## config.mk

```make
export PLATFORM = asap7
export DESIGN_NAME = fft_agu
export DESIGN_NICKNAME = d
export VERILOG_FILES = /design/src/rtl/fft_agu.sv
export SDC_FILE = /design/constraint.sdc
export NUM_CORES = 1
export LEC_CHECK = 0
export BUFFER_PORTS_ARGS = -buffer_cell BUFx2_ASAP7_75t_R
export CAP_MARGIN = 30
export CORE_MARGIN = 1
export CORE_UTILIZATION = 23
export CORNER = WC
export DETAILED_ROUTE_END_ITERATION = 10
export HOLD_SLACK_MARGIN = 10.0
export SLEW_MARGIN = 25
export SYNTH_ARGS = -nofsm -noshare
export SYNTH_HDL_FRONTEND = slang
export SYNTH_SLANG_ARGS = --single-unit
export TNS_END_PERCENT = 50
```

## constraint.sdc

```tcl
# times in ps, capacitances in fF
create_clock -name clk -period 370 [get_ports clk]
set_input_delay 18.5 -clock clk [delete_from_list [all_inputs] [get_ports clk]]
set_output_delay 18.5 -clock clk [all_outputs]
set_load 10 [all_outputs]
```

## src/rtl/fft_agu.sv

```systemverilog
// Address generator for an in-place radix-2 DIT FFT: butterfly issue, stage sequencing, write-back drain.
// Define FFT_AGU_WB_CHECK_EN to enable the sticky write-back count error flag (wb_err tied low otherwise).
module fft_agu #(
  parameter int N             = 32,
  parameter int address_width = $clog2(N),
  parameter int stage_width   = $clog2(address_width) + 1
) (
  input  logic                     clk,
  input  logic                     reset,
  input  logic                     start,
  input  logic                     stall,
  input  logic                     wb_valid,
  output logic                     o_valid,
  output logic [address_width-1:0] rd_address1,
  output logic [address_width-1:0] rd_address2,
  output logic [address_width-2:0] twiddle_index,
  output logic [stage_width-1:0]   stage,
  output logic                     busy,
  output logic                     done,
  output logic                     wb_err
);
  localparam int KW = address_width - 1;

  localparam logic [1:0] IDLE  = 2'd0;
  localparam logic [1:0] ISSUE = 2'd1;
  localparam logic [1:0] DRAIN = 2'd2;
  localparam logic [1:0] DONE  = 2'd3;

  localparam logic [KW-1:0]            K_LAST  = KW'(N/2 - 1);
  localparam logic [address_width-1:0] WB_FULL = address_width'(N/2);
  localparam logic [stage_width-1:0]   S_LAST  = stage_width'(address_width - 1);

  logic [1:0]               state;
  logic [KW-1:0]            k;
  logic [address_width-1:0] wb_cnt;
  logic                     wb_count_en;

  assign o_valid     = (state == ISSUE) && !stall;
  assign busy        = (state != IDLE);
  assign done        = (state == DONE);
  assign wb_count_en = wb_valid && ((state == ISSUE) || (state == DRAIN));

  always_ff @(posedge clk) begin
    if (reset) begin
      state  <= IDLE;
      k      <= '0;
      stage  <= '0;
      wb_cnt <= '0;
    end else begin
      // saturate so stray strobes cannot wrap the count back below N/2
      if (wb_count_en && (wb_cnt != WB_FULL)) wb_cnt <= wb_cnt + 1'b1;
      case (state)
        IDLE: if (start) begin
          state  <= ISSUE;
          k      <= '0;
          stage  <= '0;
          wb_cnt <= '0;
        end
        ISSUE: if (o_valid) begin
          k <= k + 1'b1;
          if (k == K_LAST) state <= DRAIN;
        end
        DRAIN: if (wb_cnt == WB_FULL) begin
          if (stage != S_LAST) begin
            stage  <= stage + 1'b1;
            k      <= '0;
            wb_cnt <= '0;
            state  <= ISSUE;
          end else begin
            state <= DONE;
          end
        end
        default: state <= IDLE;
      endcase
    end
  end

  // butterfly k of stage s: group k>>s, offset k mod 2^s, partner 2^s above
  logic [address_width-1:0] kx, half, pos, grp, a1, tw_full;
  logic [stage_width-1:0]   tw_shift;

  always_comb begin
    kx            = {1'b0, k};
    half          = address_width'(1) << stage;
    pos           = kx & (half - 1'b1);
    grp           = kx >> stage;
    a1            = (grp << (stage + 1'b1)) | pos;
    tw_shift      = S_LAST - stage;
    tw_full       = pos << tw_shift;
    rd_address1   = '0;
    rd_address2   = '0;
    twiddle_index = '0;
    if (busy) begin
      rd_address1   = a1;
      rd_address2   = a1 + half;
      twiddle_index = tw_full[address_width-2:0];
    end
  end

`ifdef FFT_AGU_WB_CHECK_EN
  always_ff @(posedge clk) begin
    if (reset)
      wb_err <= 1'b0;
    else if (wb_valid && ((state == IDLE) || (wb_count_en && (wb_cnt == WB_FULL))))
      wb_err <= 1'b1;
  end
`else
  assign wb_err = 1'b0;
`endif

endmodule

```

-- Word-level counts from Yosys, hierarchy flattened
Cells that the tools add are included.
- input bits: 5
- register bits after elaboration: 15
- logic and storage cells: 62
- output and inout bits: 22
- multiplexer cells: 22
- add/subtract/negate cells: 6
- bitwise logic cells: 2
- reductions and logical operators: 12
- shift operators: 4
- equality and inequality tests: 12
- operators by type and width (kind ; count):
    $mux 5 ; 6
    $mux 4 ; 7
    $pmux 4 s3 ; 1
    $mux 2 ; 5
    $pmux 5 s2 ; 1
    $add 4x1->4 const B ; 2
    $pmux 4 s2 ; 1
    $reduce_and 4->1 ; 2
    $ne 2x1->1 const B ; 3
    $pmux 2 s3 ; 1
    $add 5x1->5 const B ; 1
    $add 5x5->5 ; 1
    $and 4x5->5 ; 1
    $eq 5x5->1 const B ; 1
    $ne 5x5->1 const B ; 1
    $or 5x5->5 ; 1
    $reduce_and 5->1 ; 1
    $shl 1x4->5 const A ; 1
    $shl 5x4->4 ; 1
    $shl 5x4->5 ; 1
    $shr 4x4->5 ; 1
    $sub 5x1->5 const B ; 1
    $eq 2x2->1 const B ; 2
    $eq 4x4->1 const B ; 1
    other kinds (10) ; 14

-- Depth between registers and ports, before layout
Gate-level depths: netlist of the first run.
- word-level depth: 8
- mapped depth: 7
- mapped depth without buffers: 5

-- Worst setup path after synthesis of the first run
Ideal clock, no wire load.
- path kind: register to output
- from: reg stage[1]
- to: out rd_address2[3]
- cell stages (with the launch flop): 7
- required time: 351.5 ps
- path buffers: 1
- path slack: -97.6 ps
- arrival time: 449.1 ps
- cell sequence: DFFHQNx1 -> BUFx2 -> NOR2x1 -> OR3x1 -> OA21x2 -> NOR2x1 -> AO21x1
- cells in the longest elaborated chain, start to end: 6
- elaborated cells on any way between the ends: 9
- those cells by class: 3 x add/sub; 3 x shift; 1 x mux; 2 x bitwise
- ends and longest elaborated chain (what ; RTL line ; source):
    start, declared ; 17 ; output logic [stage_width-1:0] stage,
    start signal, assigned ; 65 ; stage <= stage + 1'b1;
    branches (longest 4 deep; another with $add 4x1->4) ; - ;
    $add 5x5->5 * ; 95 ; rd_address2 = a1 + half;
    $mux 5 * ; 93 ; if (busy) begin
    end, declared ; 15 ; output logic [address_width-1:0] rd_address2,
Mark *: on every way between the ends.

-- Worst setup path in the final report of the first run
- from: reg stage[1]
- to: out rd_address2[2]
Same word-level chain as after synthesis.

==> results of run 1 <==
[per-layer routing]
metal / track usage (%) / routed length (um) / vias to the layer above
M1: - / - / 694
M2: 10.16 / 180 / 848
M3: 8.025 / 193 / 65
M4: 1.270 / 30 / 10
M5: 1.007 / 6 / 0
M6: 0 / 0 / 0
M7: 0 / 0 / -
[cells in the mapped netlist]
cell type / n / area, um2
AND2x2: 13 / 1.137
AND3x1: 11 / 0.9623
AND4x1: 1 / 0.1021
AND5x1: 1 / 0.1166
AO21x1: 12 / 1.050
AO22x1: 1 / 0.1312
AO32x1: 1 / 0.1166
AO32x2: 1 / 0.1312
AOI21x1: 6 / 0.6998
AOI221x1: 1 / 0.2041
BUFx2: 12 / 0.8748
BUFx3: 2 / 0.1750
BUFx6f: 3 / 0.4374
DFFHQNx1: 15 / 4.374
INVx1: 13 / 0.5686
INVx2: 1 / 0.05832
INVx3: 1 / 0.07290
NAND2x1: 9 / 0.7873
NAND2x2: 1 / 0.1458
NOR2x1: 8 / 0.6998
NOR3x1: 1 / 0.1604
OA211x2: 5 / 0.5832
OA21x2: 7 / 0.7144
OA22x2: 1 / 0.1458
OAI21x1: 3 / 0.3499
OAI22x1: 2 / 0.2916
OR2x2: 4 / 0.3499
OR3x1: 13 / 1.137
OR4x1: 4 / 0.4082
OR5x1: 1 / 0.1166
TIELOx1: 1 / 0.04374
XNOR2x1: 2 / 0.3499
XNOR2x2: 1 / 0.1604
XOR2x2: 2 / 0.3208
[power groups by stage]
stage          clock (mW)  combinational [mW]  sequential (mW)
3_5_place_dp            0              0.0599           0.0457
2_1_floorplan           0              0.0490           0.0432
5_1_grt            0.0227              0.0779           0.0426
6_report           0.0207              0.0749           0.0425
3_3_place_gp            0              0.0598           0.0456
4_1_cts            0.0211              0.0728           0.0425
[placed cells by master (no fill, tap or decap), drive strengths merged, types with 7 or more instances in the layout]
cell,synthesis,layout
BUF,17,95
AND3,11,11
INV,15,15
DFFHQN,15,15
NOR2,8,8
AND2,13,13
NAND2,10,10
AO21,12,12
OA21,7,7
OR3,13,13
[registers in the layout, indices dropped and copies added (netlist names)]
register	flops
wb_cnt	5
k	4
stage	4
state	2
[kinds of logic (layout without fill, tap and decap cells)]
group	after synthesis	count (layout)	share of synthesized area, %
buffers and inverters	32	110	12.17
other	1	1	0.2433
XOR/XNOR	5	5	4.623
AO/OA/AOI/OAI	40	40	24.57
AND/OR/NAND/NOR	67	67	34.06
flip-flops	15	15	24.33
[final cells by class]
type	count	area [um2]
fillers	385	47.81
multi-input cells	112	12.04
repair buffers	91	8.763
flip-flops and latches	15	4.389
well taps	64	1.866
inverters	15	0.8456
clock buffers	4	0.2916
tie cells	1	0.04374
[worst max-delay path: stages, from the launching register on]
cell	delay, ps
DFFHQNx1	98
BUFx3	47
OR2x2	40
AO21x1	29
OA21x2	37
NOR2x2	16
AO21x2	41
BUFx6f	35
[how the worst max path moves through the flow]
stage | from | end
floorplan | stage[1]$_SDFFE_PP0P_ | twiddle_index[2]
global placement | stage[0]$_SDFFE_PP0P_ | twiddle_index[3]
detailed placement | stage[0]$_SDFFE_PP0P_ | twiddle_index[3]
CTS | stage[3]$_SDFFE_PP0P_ | twiddle_index[2]
global route | stage[1]$_SDFFE_PP0P_ | twiddle_index[2]
finish | stage[1]$_SDFFE_PP0P_ | rd_address2[2]
[what timing repair did]
action,CTS,global route
setup endpoints to repair,23,28
hold buffers,2,0
pin swaps,23,18
setup buffers,18,3
endpoints found under the hold margin,8,0
resized for setup,70,6
[metrics by stage]
| stage | setup WS, ps | hold WS [ps] | TNS [ps] | power, mW | utilization, % |
|---|---|---|---|---|---|
| finish | -56.88 | 12.91 | -668.9 | 0.1382 | 37.14 |
| floorplan | -28.58 | 38.55 | -124.1 | 0.09221 | - |
| CTS | -59.82 | 12.98 | -578.9 | 0.1364 | 36.50 |
| global route | -73.24 | 12.78 | -1097 | 0.1432 | 37.14 |
| detailed placement | -17.99 | 64.55 | -87.65 | 0.1056 | 31.54 |
| global placement | -13.47 | 64.62 | -67.87 | 0.1054 | 31.54 |
==> flow_summary_export.csv, run 1 <==
group,metric,value,unit
run_status,outcome,"finished, violations left",
run_status,violations,"setup timing",
die,ios,27,
place,dp_hpwl,325.7,um
clock_tree,cts_root_buffer,"BUFx2",
timing,slew_viol_final,0,
power_and_ir_drop,pwr-share-clk,15.0,%
die,die_w,10.84,um
drt,first_iter_violations,30,
worst_setup_path,cp_data_arrival_time,408,ps
hold_path,hold_path_end,"stage[1]$_SDFFE_PP0P_",
synth,ys_warn_count,1,
grt,track_usage,4.211,%
die,die-area,117.5,um2
synth,syn_avg_cell_area,0.1124,um2
timing,slew_headroom,65.94,%
drt,final_antenna_net_count,0,
drt,routedWlPerCell,1.361,um
drt,first_pass_iters,4,
worst_setup_path,worstPathMaxFanout,6,
clock_tree,clk_latency,64,ps
finish,final_nets,244,
worst_setup_path,timing.rr.end,"k[0]$_SDFFE_PP0P_",
place,dpl_cell_area,23.98,um2
power_and_ir_drop,p_int,0.08436,mW
finish,final_area,28.24,um2
clock_tree,clk_pin_slew,42,ps
power_and_ir_drop,ir_drop,1.755,mV
power_and_ir_drop,power_leakage,513.5,nW
place,port_buffers,25,
power_and_ir_drop,comb_power_share,54.2,%
hold_path,hold_path_depth,3,
synth,postSynthCellCount,160,
die,rows,32,
die,die_h,10.84,um
hold_path,hold_class,"in -> reg",
place,numPlacedInstances,275,
power_and_ir_drop,seq_power_share,30.8,%
finish,n_antenna_cell,0,
timing,clock_skew,4.963,ps
grt,overflow,0,
job,drv_cap,0,
clock_tree,ctsHtreeMaxLevel,1,
synth,seq_area_frac_synth,24.33,%
die,core_area,76.05,um2
worst_setup_path,worstSetupPathType,"reg -> out",
timing,worstMarginPinSlew,109.0,ps
synth,synth_nets,165,
die,start_util,23.64,%
drt,vias,1617,
hold_path,min_from,"reset",
timing,period_share,115.4,%
timing,clock.fmax,2343,MHz
clock_tree,clockBufferDepth,2,
place,place_congestion,0.5311,
finish,synthToLayoutAreaGrowth,57.10,%
worst_setup_path,end_kind,"output port",
grt,grt_pass1_vias,1525,
grt,grt_pass1_wl,679,um
timing,setup_viol,26,
clock_tree,cts_sinks,15,
clock_tree,cts_buffers,3,
power_and_ir_drop,p_per_area,4892,nW/um2
timing,setup_slack,-56.88,ps
synth,syn_area,17.98,um2
grt,grt_max_degree,11,
timing,min_period,426.9,ps
synth,ys_ff_latch,15,
power_and_ir_drop,netSwitchingPower,0.05328,mW
worst_setup_path,startpoint_type,"register",
power_and_ir_drop,netSwitchingFraction,38.57,%
finish,drive_above_1_share,60.50,%
timing,grt_setup_unrepaired,"yes",
drt,routed_wl,411,um
worst_setup_path,worst-r2r-cell-count,7,
timing,finalHoldViolCount,0,
drt,vias_per_cell,5.354,
clock_tree,cts_tree,"done",
worst_setup_path,reg2reg_from,"stage[1]$_SDFFE_PP0P_",
synth,yosys.cell_types.count,34,
worst_setup_path,worstPathRequired,352,ps
drt,drc,0,
finish,final_cells,302,
worst_setup_path,regToRegSetupSlack,-32,ps
Note: power is estimated with default switching activity, not from simulation.
==> run 2: changes to the inputs <==
--- a/config.mk
+++ b/config.mk
@@ -5,6 +5,7 @@
 export SDC_FILE = /design/constraint.sdc
 export NUM_CORES = 1
 export LEC_CHECK = 0
+export ABC_AREA = 1
 export BUFFER_PORTS_ARGS = -buffer_cell BUFx2_ASAP7_75t_R
 export CAP_MARGIN = 30
 export CORE_MARGIN = 1
@@ -12,6 +13,8 @@
 export CORNER = WC
 export DETAILED_ROUTE_END_ITERATION = 10
 export HOLD_SLACK_MARGIN = 10.0
+export PLACE_DENSITY = 0.51
+export RECOVER_POWER = 50
 export SLEW_MARGIN = 25
 export SYNTH_ARGS = -nofsm -noshare
 export SYNTH_HDL_FRONTEND = slang
==> run 2 against run 1 <==
Net effect: the flow still finishes with violations (setup timing); clock skew shrank 0.62 ps; first-iteration DRC count decreased by 43%; fmax down 6.0%; global-route usage grew 0.49 points; count of clock-buffer cells in the layout unchanged; flip-flop and latch count did not move; cell count grew 23%; wire length is 29% higher.
==> flow_summary_export.csv, run 2 <==
group,metric,value,unit
finish,final_common_cell,"BUFx2",
drt,first_pass_iters,3,
die,die_w,12.06,um
clock_tree,clockBufferDepth,2,
die,start_util,23.95,%
clock_tree,cts_sinks,15,
grt,grt_pass1_wl,914,um
timing,clock.fmax,2203,MHz
finish,n_antenna_cell,0,
drt,routedWlPerCell,1.430,um
die,rows,36,
timing,slew_headroom,73.09,%
drt,first_iter_violations,17,
worst_setup_path,worstSetupPathType,"reg -> out",
worst_setup_path,startpoint_type,"register",
timing,grt_setup_unrepaired,"yes",
grt,track_usage,4.706,%
power_and_ir_drop,p_int,0.1430,mW
timing,finalSetupTns,-1024,ps
finish,synthToLayoutAreaGrowth,50.60,%
timing,period_share,122.7,%
timing,fin_hold_ws,18.14,ps
worst_setup_path,worstPathMaxFanout,7,
job,drv_cap,0,
grt,grt_pass1_vias,1964,
timing,setup_slack,-83.91,ps
worst_setup_path,worstPathRequired,352,ps
finish,final_area,35.02,um2
timing,finalHoldViolCount,0,
power_and_ir_drop,power.total,0.2864,mW
power_and_ir_drop,netSwitchingPower,0.1429,mW
synth,postSynthCellCount,209,
synth,ys_ff_latch,15,
die,core_area,97.10,um2
synth,synth_common_cells,"NOR2x1 (29), INVx1 (24), NAND2x1 (24), AOI21x1 (19), DFFHQNx1 (15)",
worst_setup_path,cp_data_arrival_time,435,ps
synth,yosys.cell_types.count,31,
synth,syn_avg_cell_area,0.1113,um2
drt,vias,1995,
place,dp_hpwl,456,um
drt,routed_wl,532,um
die,die-area,145.3,um2
place,numPlacedInstances,358,
clock_tree,cts_tree,"done",
drt,vias_per_cell,5.363,
power_and_ir_drop,ir_drop,4.162,mV
synth,synth_nets,214,
finish,largest_reg_flops,5,
power_and_ir_drop,comb_power_share,75.2,%
place,port_buffers,25,
drt,final_antenna_net_count,0,
power_and_ir_drop,seq_power_share,17.5,%
synth,synth_ff_type,"DFFHQNx1",
power_and_ir_drop,p_per_area,8179,nW/um2
power_and_ir_drop,pwr-share-clk,7.3,%
synth,synthAdderAreaFrac,0,%
run_status,outcome,"finished, violations left",
synth,syn_area,23.26,um2
place,dpl_cell_area,32.05,um2
synth,ys_warn_count,1,
synth,synth_comb_area_leader,"simple AND/OR/NAND/NOR gates",
timing,worstMarginPinSlew,86.11,ps
timing,clock_skew,4.341,ps
worst_setup_path,end_kind,"output port",
clock_tree,clk_pin_slew,43,ps
synth,yosysMostFrequentCell,"NOR2x1",
synth,synth.top_cell.area_share,18.81,%
power_and_ir_drop,power_leakage,579.2,nW
die,ios,27,
synth,seq_area_frac_synth,18.81,%
clock_tree,cts_buffers,3,
clock_tree,cts_root_buffer,"BUFx2",
finish,layout_common_cells,"BUFx2 (62), NOR2x1 (22), BUFx6f (22), NAND2x1 (21), AOI21x1 (19)",
synth,synth-simple-area-share,41.25,%
finish,reg_top3,"wb_cnt: 5 flops, k: 4 flops, stage: 4 flops",
clock_tree,clk_latency,64,ps
die,die_h,12.06,um
grt,overflow,0,
clock_tree,ctsHtreeMaxLevel,1,
synth,synthArstFlopShare,0,%
synth,yosysTopAreaCell,"DFFHQNx1",
synth,synth_area_leaders,"DFFHQNx1 (19%), NOR2x1 (11%), AOI21x1 (9.5%)",
place,pre_cts_ws,-27.60,ps
synth,synth_xor_area_share,2.069,%
finish,final_nets,306,
power_and_ir_drop,netSwitchingFraction,49.87,%
timing,setup_viol,20,
place,place_congestion,0.5354,
run_status,violations,"setup timing",
worst_setup_path,regToRegSetupSlack,-13,ps
grt,grt_max_degree,10,
synth,synth_compound_gate_area_share,26.83,%
hold_path,hold_class,"in -> reg",
timing,min_period,453.9,ps
finish,largest_register,"wb_cnt",
finish,drive_above_1_share,53.00,%
finish,final_cells,372,
timing,slew_viol_final,0,
finish,fin_util,36.07,%
drt,drc,0,
-- run 2: kinds of logic after synthesis --
| family | after synthesis |
|---|---|
| AND/OR/NAND/NOR | 94 |
| AO/OA/AOI/OAI | 57 |
| buffers and inverters | 39 |
| flip-flops | 15 |
| XOR/XNOR | 3 |
| other | 1 |
-- run 2: final cells by class --
class	instances	area [um2]
Clock buffer	4	0.2916
Fill cell	503	62.08
Inverter	31	1.764
Multi-Input combinational cell	154	17.34
Sequential cell	15	4.389
Tap cell	72	2.100
Tie cell	1	0.04374
Timing Repair Buffer	95	9.098
-- run 2: layer usage --
metal	up-vias	track usage, %	wire, um
M1	860	-	-
M7	-	0	0
M4	16	1.412	44
M5	0	1.150	12
M3	86	8.997	245
M2	1033	11.29	230
M6	0	0	0
-- run 2: worst paths after layout --
kind	from	end	cells after the start
max reg2reg	stage[3]$_SDFFE_PP0P_	stage[0]$_SDFFE_PP0P_	9
min	start	stage[0]$_SDFFE_PP0P_	5
min reg2reg	stage[1]$_SDFFE_PP0P_	stage[1]$_SDFFE_PP0P_	2
max	stage[3]$_SDFFE_PP0P_	rd_address1[4]	9
-- run 2: critical path: stages, from the launching register on --
cell	delay, ps
DFFHQNx1	97
BUFx6f	43
INVx5	17
NOR2x2	15
AO21x2	49
OAI21x1	34
OAI21x1	22
NOR2x1	31
NOR2x2	24
BUFx6f	37
-- run 2: power by group through the flow --
stage	Clock (mW)	Combinational [mW]	Sequential (mW)
CTS	0.0217	0.211	0.0502
detailed placement	0	0.196	0.0519
global placement	0	0.196	0.0520
floorplan	0	0.142	0.0523
global route	0.0227	0.225	0.0505
finish	0.0210	0.215	0.0502
-- run 2: what timing repair did --
| action | CTS | global route |
|---|---|---|
| hold endpoints to repair | 7 | 0 |
| hold buffers | 4 | 0 |
| gates cloned | 0 | 0 |
| setup buffers | 5 | 1 |
| endpoints found under the setup margin | 27 | 27 |
| gates resized for setup | 58 | 7 |
| pin swaps | 14 | 11 |
==> run 3: changes to the inputs <==
--- a/config.mk
+++ b/config.mk
@@ -6,14 +6,14 @@
 export NUM_CORES = 1
 export LEC_CHECK = 0
 export ABC_AREA = 1
-export BUFFER_PORTS_ARGS = -buffer_cell BUFx2_ASAP7_75t_R
 export CAP_MARGIN = 30
 export CORE_MARGIN = 1
 export CORE_UTILIZATION = 23
 export CORNER = WC
 export DETAILED_ROUTE_END_ITERATION = 10
+export DONT_BUFFER_PORTS = 1
 export HOLD_SLACK_MARGIN = 10.0
-export PLACE_DENSITY = 0.51
+export PLACE_DENSITY = 0.49
 export RECOVER_POWER = 50
 export SLEW_MARGIN = 25
 export SYNTH_ARGS = -nofsm -noshare
==> run 3 against run 2 <==
Net effect: the flow still finishes with violations (setup timing); sequential power hardly changed; setup slack worse by 12 ps; count of clock-buffer cells in the layout stayed put; fmax is 2.6% lower; die area stayed put; non-clock buffer count is 14 lower; power is 2.1% lower; first-iteration DRC count is 24% higher; clock skew is 0.89 ps higher; cell count is 3.8% lower; global-route usage hardly changed; register-to-register slack worse by 6 ps; critical path type unchanged; largest power group unchanged.
==> flow_summary_export.csv, run 3 (same netlist as run 2, synthesis figures left out) <==
group,metric,value,unit
finish,largest_reg_flops,5,
drt,first_pass_iters,2,
finish,layout_common_cells,"BUFx2 (55), INVx1 (21), NAND2x1 (21), NOR2x1 (21), AOI21x1 (19)",
power_and_ir_drop,ir_drop,4.005,mV
finish,reg_top3,"wb_cnt: 5 flops, k: 4 flops, stage: 4 flops",
power_and_ir_drop,p_per_area,8453,nW/um2
worst_setup_path,timing.rr.end,"stage[3]$_SDFFE_PP0P_",
worst_setup_path,reg2reg_from,"stage[0]$_SDFFE_PP0P_",
finish,final_area,33.18,um2
drt,drc,0,
worst_setup_path,crit_end,"twiddle_index[1]",
worst_setup_path,regToRegSetupSlack,-19,ps
grt,overflow,0,
timing,slew_headroom,70.21,%
drt,final_antenna_net_count,0,
power_and_ir_drop,power_leakage,508.1,nW
die,die-area,145.3,um2
timing,setup_slack,-95.89,ps
timing,finalHoldViolCount,0,
timing,period_share,125.9,%
finish,final_nets,292,
die,die_w,12.06,um
grt,grt_max_degree,10,
drt,first_iter_violations,21,
place,port_buffers,0,
job,drv_cap,0,
timing,clock_skew,5.233,ps
clock_tree,clockBufferDepth,2,
grt,grt_pass1_wl,900,um
finish,largest_register,"wb_cnt",
clock_tree,cts_root_buffer,"BUFx2",
drt,vias,1947,
clock_tree,ctsHtreeMaxLevel,1,
worst_setup_path,crit_start,"stage[0]$_SDFFE_PP0P_",
worst_setup_path,worstSetupPathType,"reg -> out",
grt,track_usage,4.678,%
finish,synthToLayoutAreaGrowth,42.70,%
timing,slew_viol_final,0,
clock_tree,clk_pin_slew,44,ps
worst_setup_path,cp_data_arrival_time,447,ps
finish,drive_above_1_share,50.00,%
run_status,violations,"setup timing",
finish,fill_cells,510,
grt,grt_pass1_vias,1891,
place,dpl_cell_area,31.36,um2
finish,final_common_cell,"BUFx2",
run_status,outcome,"finished, violations left",
die,start_util,23.95,%
timing,grt_setup_unrepaired,"yes",
timing,setup_viol,26,
drt,routedWlPerCell,1.475,um
drt,routed_wl,528,um
worst_setup_path,startpoint_type,"register",
worst_setup_path,end_kind,"output port",
die,die_h,12.06,um
worst_setup_path,worstPathRequired,352,ps
finish,seqCellArea,4.389,um2
clock_tree,cts_tree,"done",
finish,n_antenna_cell,0,
finish,multi_input_area,17.34,um2
place,pre_cts_ws,-25.87,ps
drt,vias_per_cell,5.439,
clock_tree,cts_buffers,3,
finish,fin_util,34.17,%
die,ios,27,
place,place_congestion,0.5207,
clock_tree,clk_latency,64,ps
timing,clock.fmax,2146,MHz
timing,min_period,465.9,ps
hold_path,hold_class,"in -> reg",
clock_tree,cts_sinks,15,
worst_setup_path,worstPathMaxFanout,6,
worst_setup_path,worst-r2r-cell-count,8,
timing,worstMarginPinSlew,95.34,ps
place,dp_hpwl,455.6,um
die,core_area,97.10,um2
die,rows,36,
==> run 3: metrics by stage <==
| stage | setup TNS, ps | hold WS [ps] | power, mW | cells |
|---|---|---|---|---|
| 2_1_floorplan | -340.2 | 57.11 | 0.1947 | 209 |
| 3_3_place_gp | -283.2 | 11.40 | 0.2483 | 343 |
| 3_5_place_dp | -333.2 | 11.37 | 0.2485 | 343 |
| 4_1_cts | -1337 | 11.30 | 0.2800 | 357 |
| 5_1_grt | -1641 | 14.36 | 0.2919 | 358 |
| 6_report | -1216 | 12.61 | 0.2805 | 358 |
==> run 3: where the power goes <==
part | leakage [nW] | internal [mW] | switching (mW) | total (mW)
registers | 39.3 | 0.0449 | 0.00545 | 0.0504
logic | 465 | 0.0845 | 0.124 | 0.209
clock network | 3.77 | 0.00855 | 0.0123 | 0.0209
==> run 3: critical path, stage by stage (launching register included) <==
cell,delay [ps]
DFFHQNx1,120
NAND2x2,52
AND2x4,37
XOR2x2,50
OAI21x1,30
BUFx3,33
AND3x4,57
==> run 3: worst min-delay path by stage <==
stage           from                     to  cells after the start
3_3_place_gp   reset      k[1]$_SDFFE_PP0P_                      1
2_1_floorplan  reset  stage[2]$_SDFFE_PP0P_                      2
4_1_cts        reset  stage[3]$_SDFFE_PP0P_                      3
5_1_grt        reset      k[3]$_SDFFE_PP0P_                      3
6_report       reset      k[1]$_SDFFE_PP0P_                      3
3_5_place_dp   reset      k[1]$_SDFFE_PP0P_                      1
==> run 3: layer usage <==
metal / part of all wire, % / global-route usage, % / wire length (um)
M4: 7.6 / 1.059 / 40
M5: 1.7 / 0.9820 / 9
M7: 0 / 0 / 0
M2: 46 / 11.90 / 242
M6: 0 / 0 / 0
M3: 45 / 8.748 / 236
==> run 3: area by class of cell <==
class | instances | area share [%]
multi-input combinational | 154 | 52.24
inverter | 31 | 5.185
tie | 1 | 0.1318
clock buffer | 4 | 0.8787
timing repair buffer | 81 | 22.01
tap | 72 | 6.327
sequential | 15 | 13.22
==> run 3: what timing repair did <==
item	4_1_cts	5_1_grt
setup buffers	5	1
endpoints found under the setup margin	28	30
resized for setup	18	4
hold buffers	6	0
endpoints found under the hold margin	15	0
pin swaps	23	11
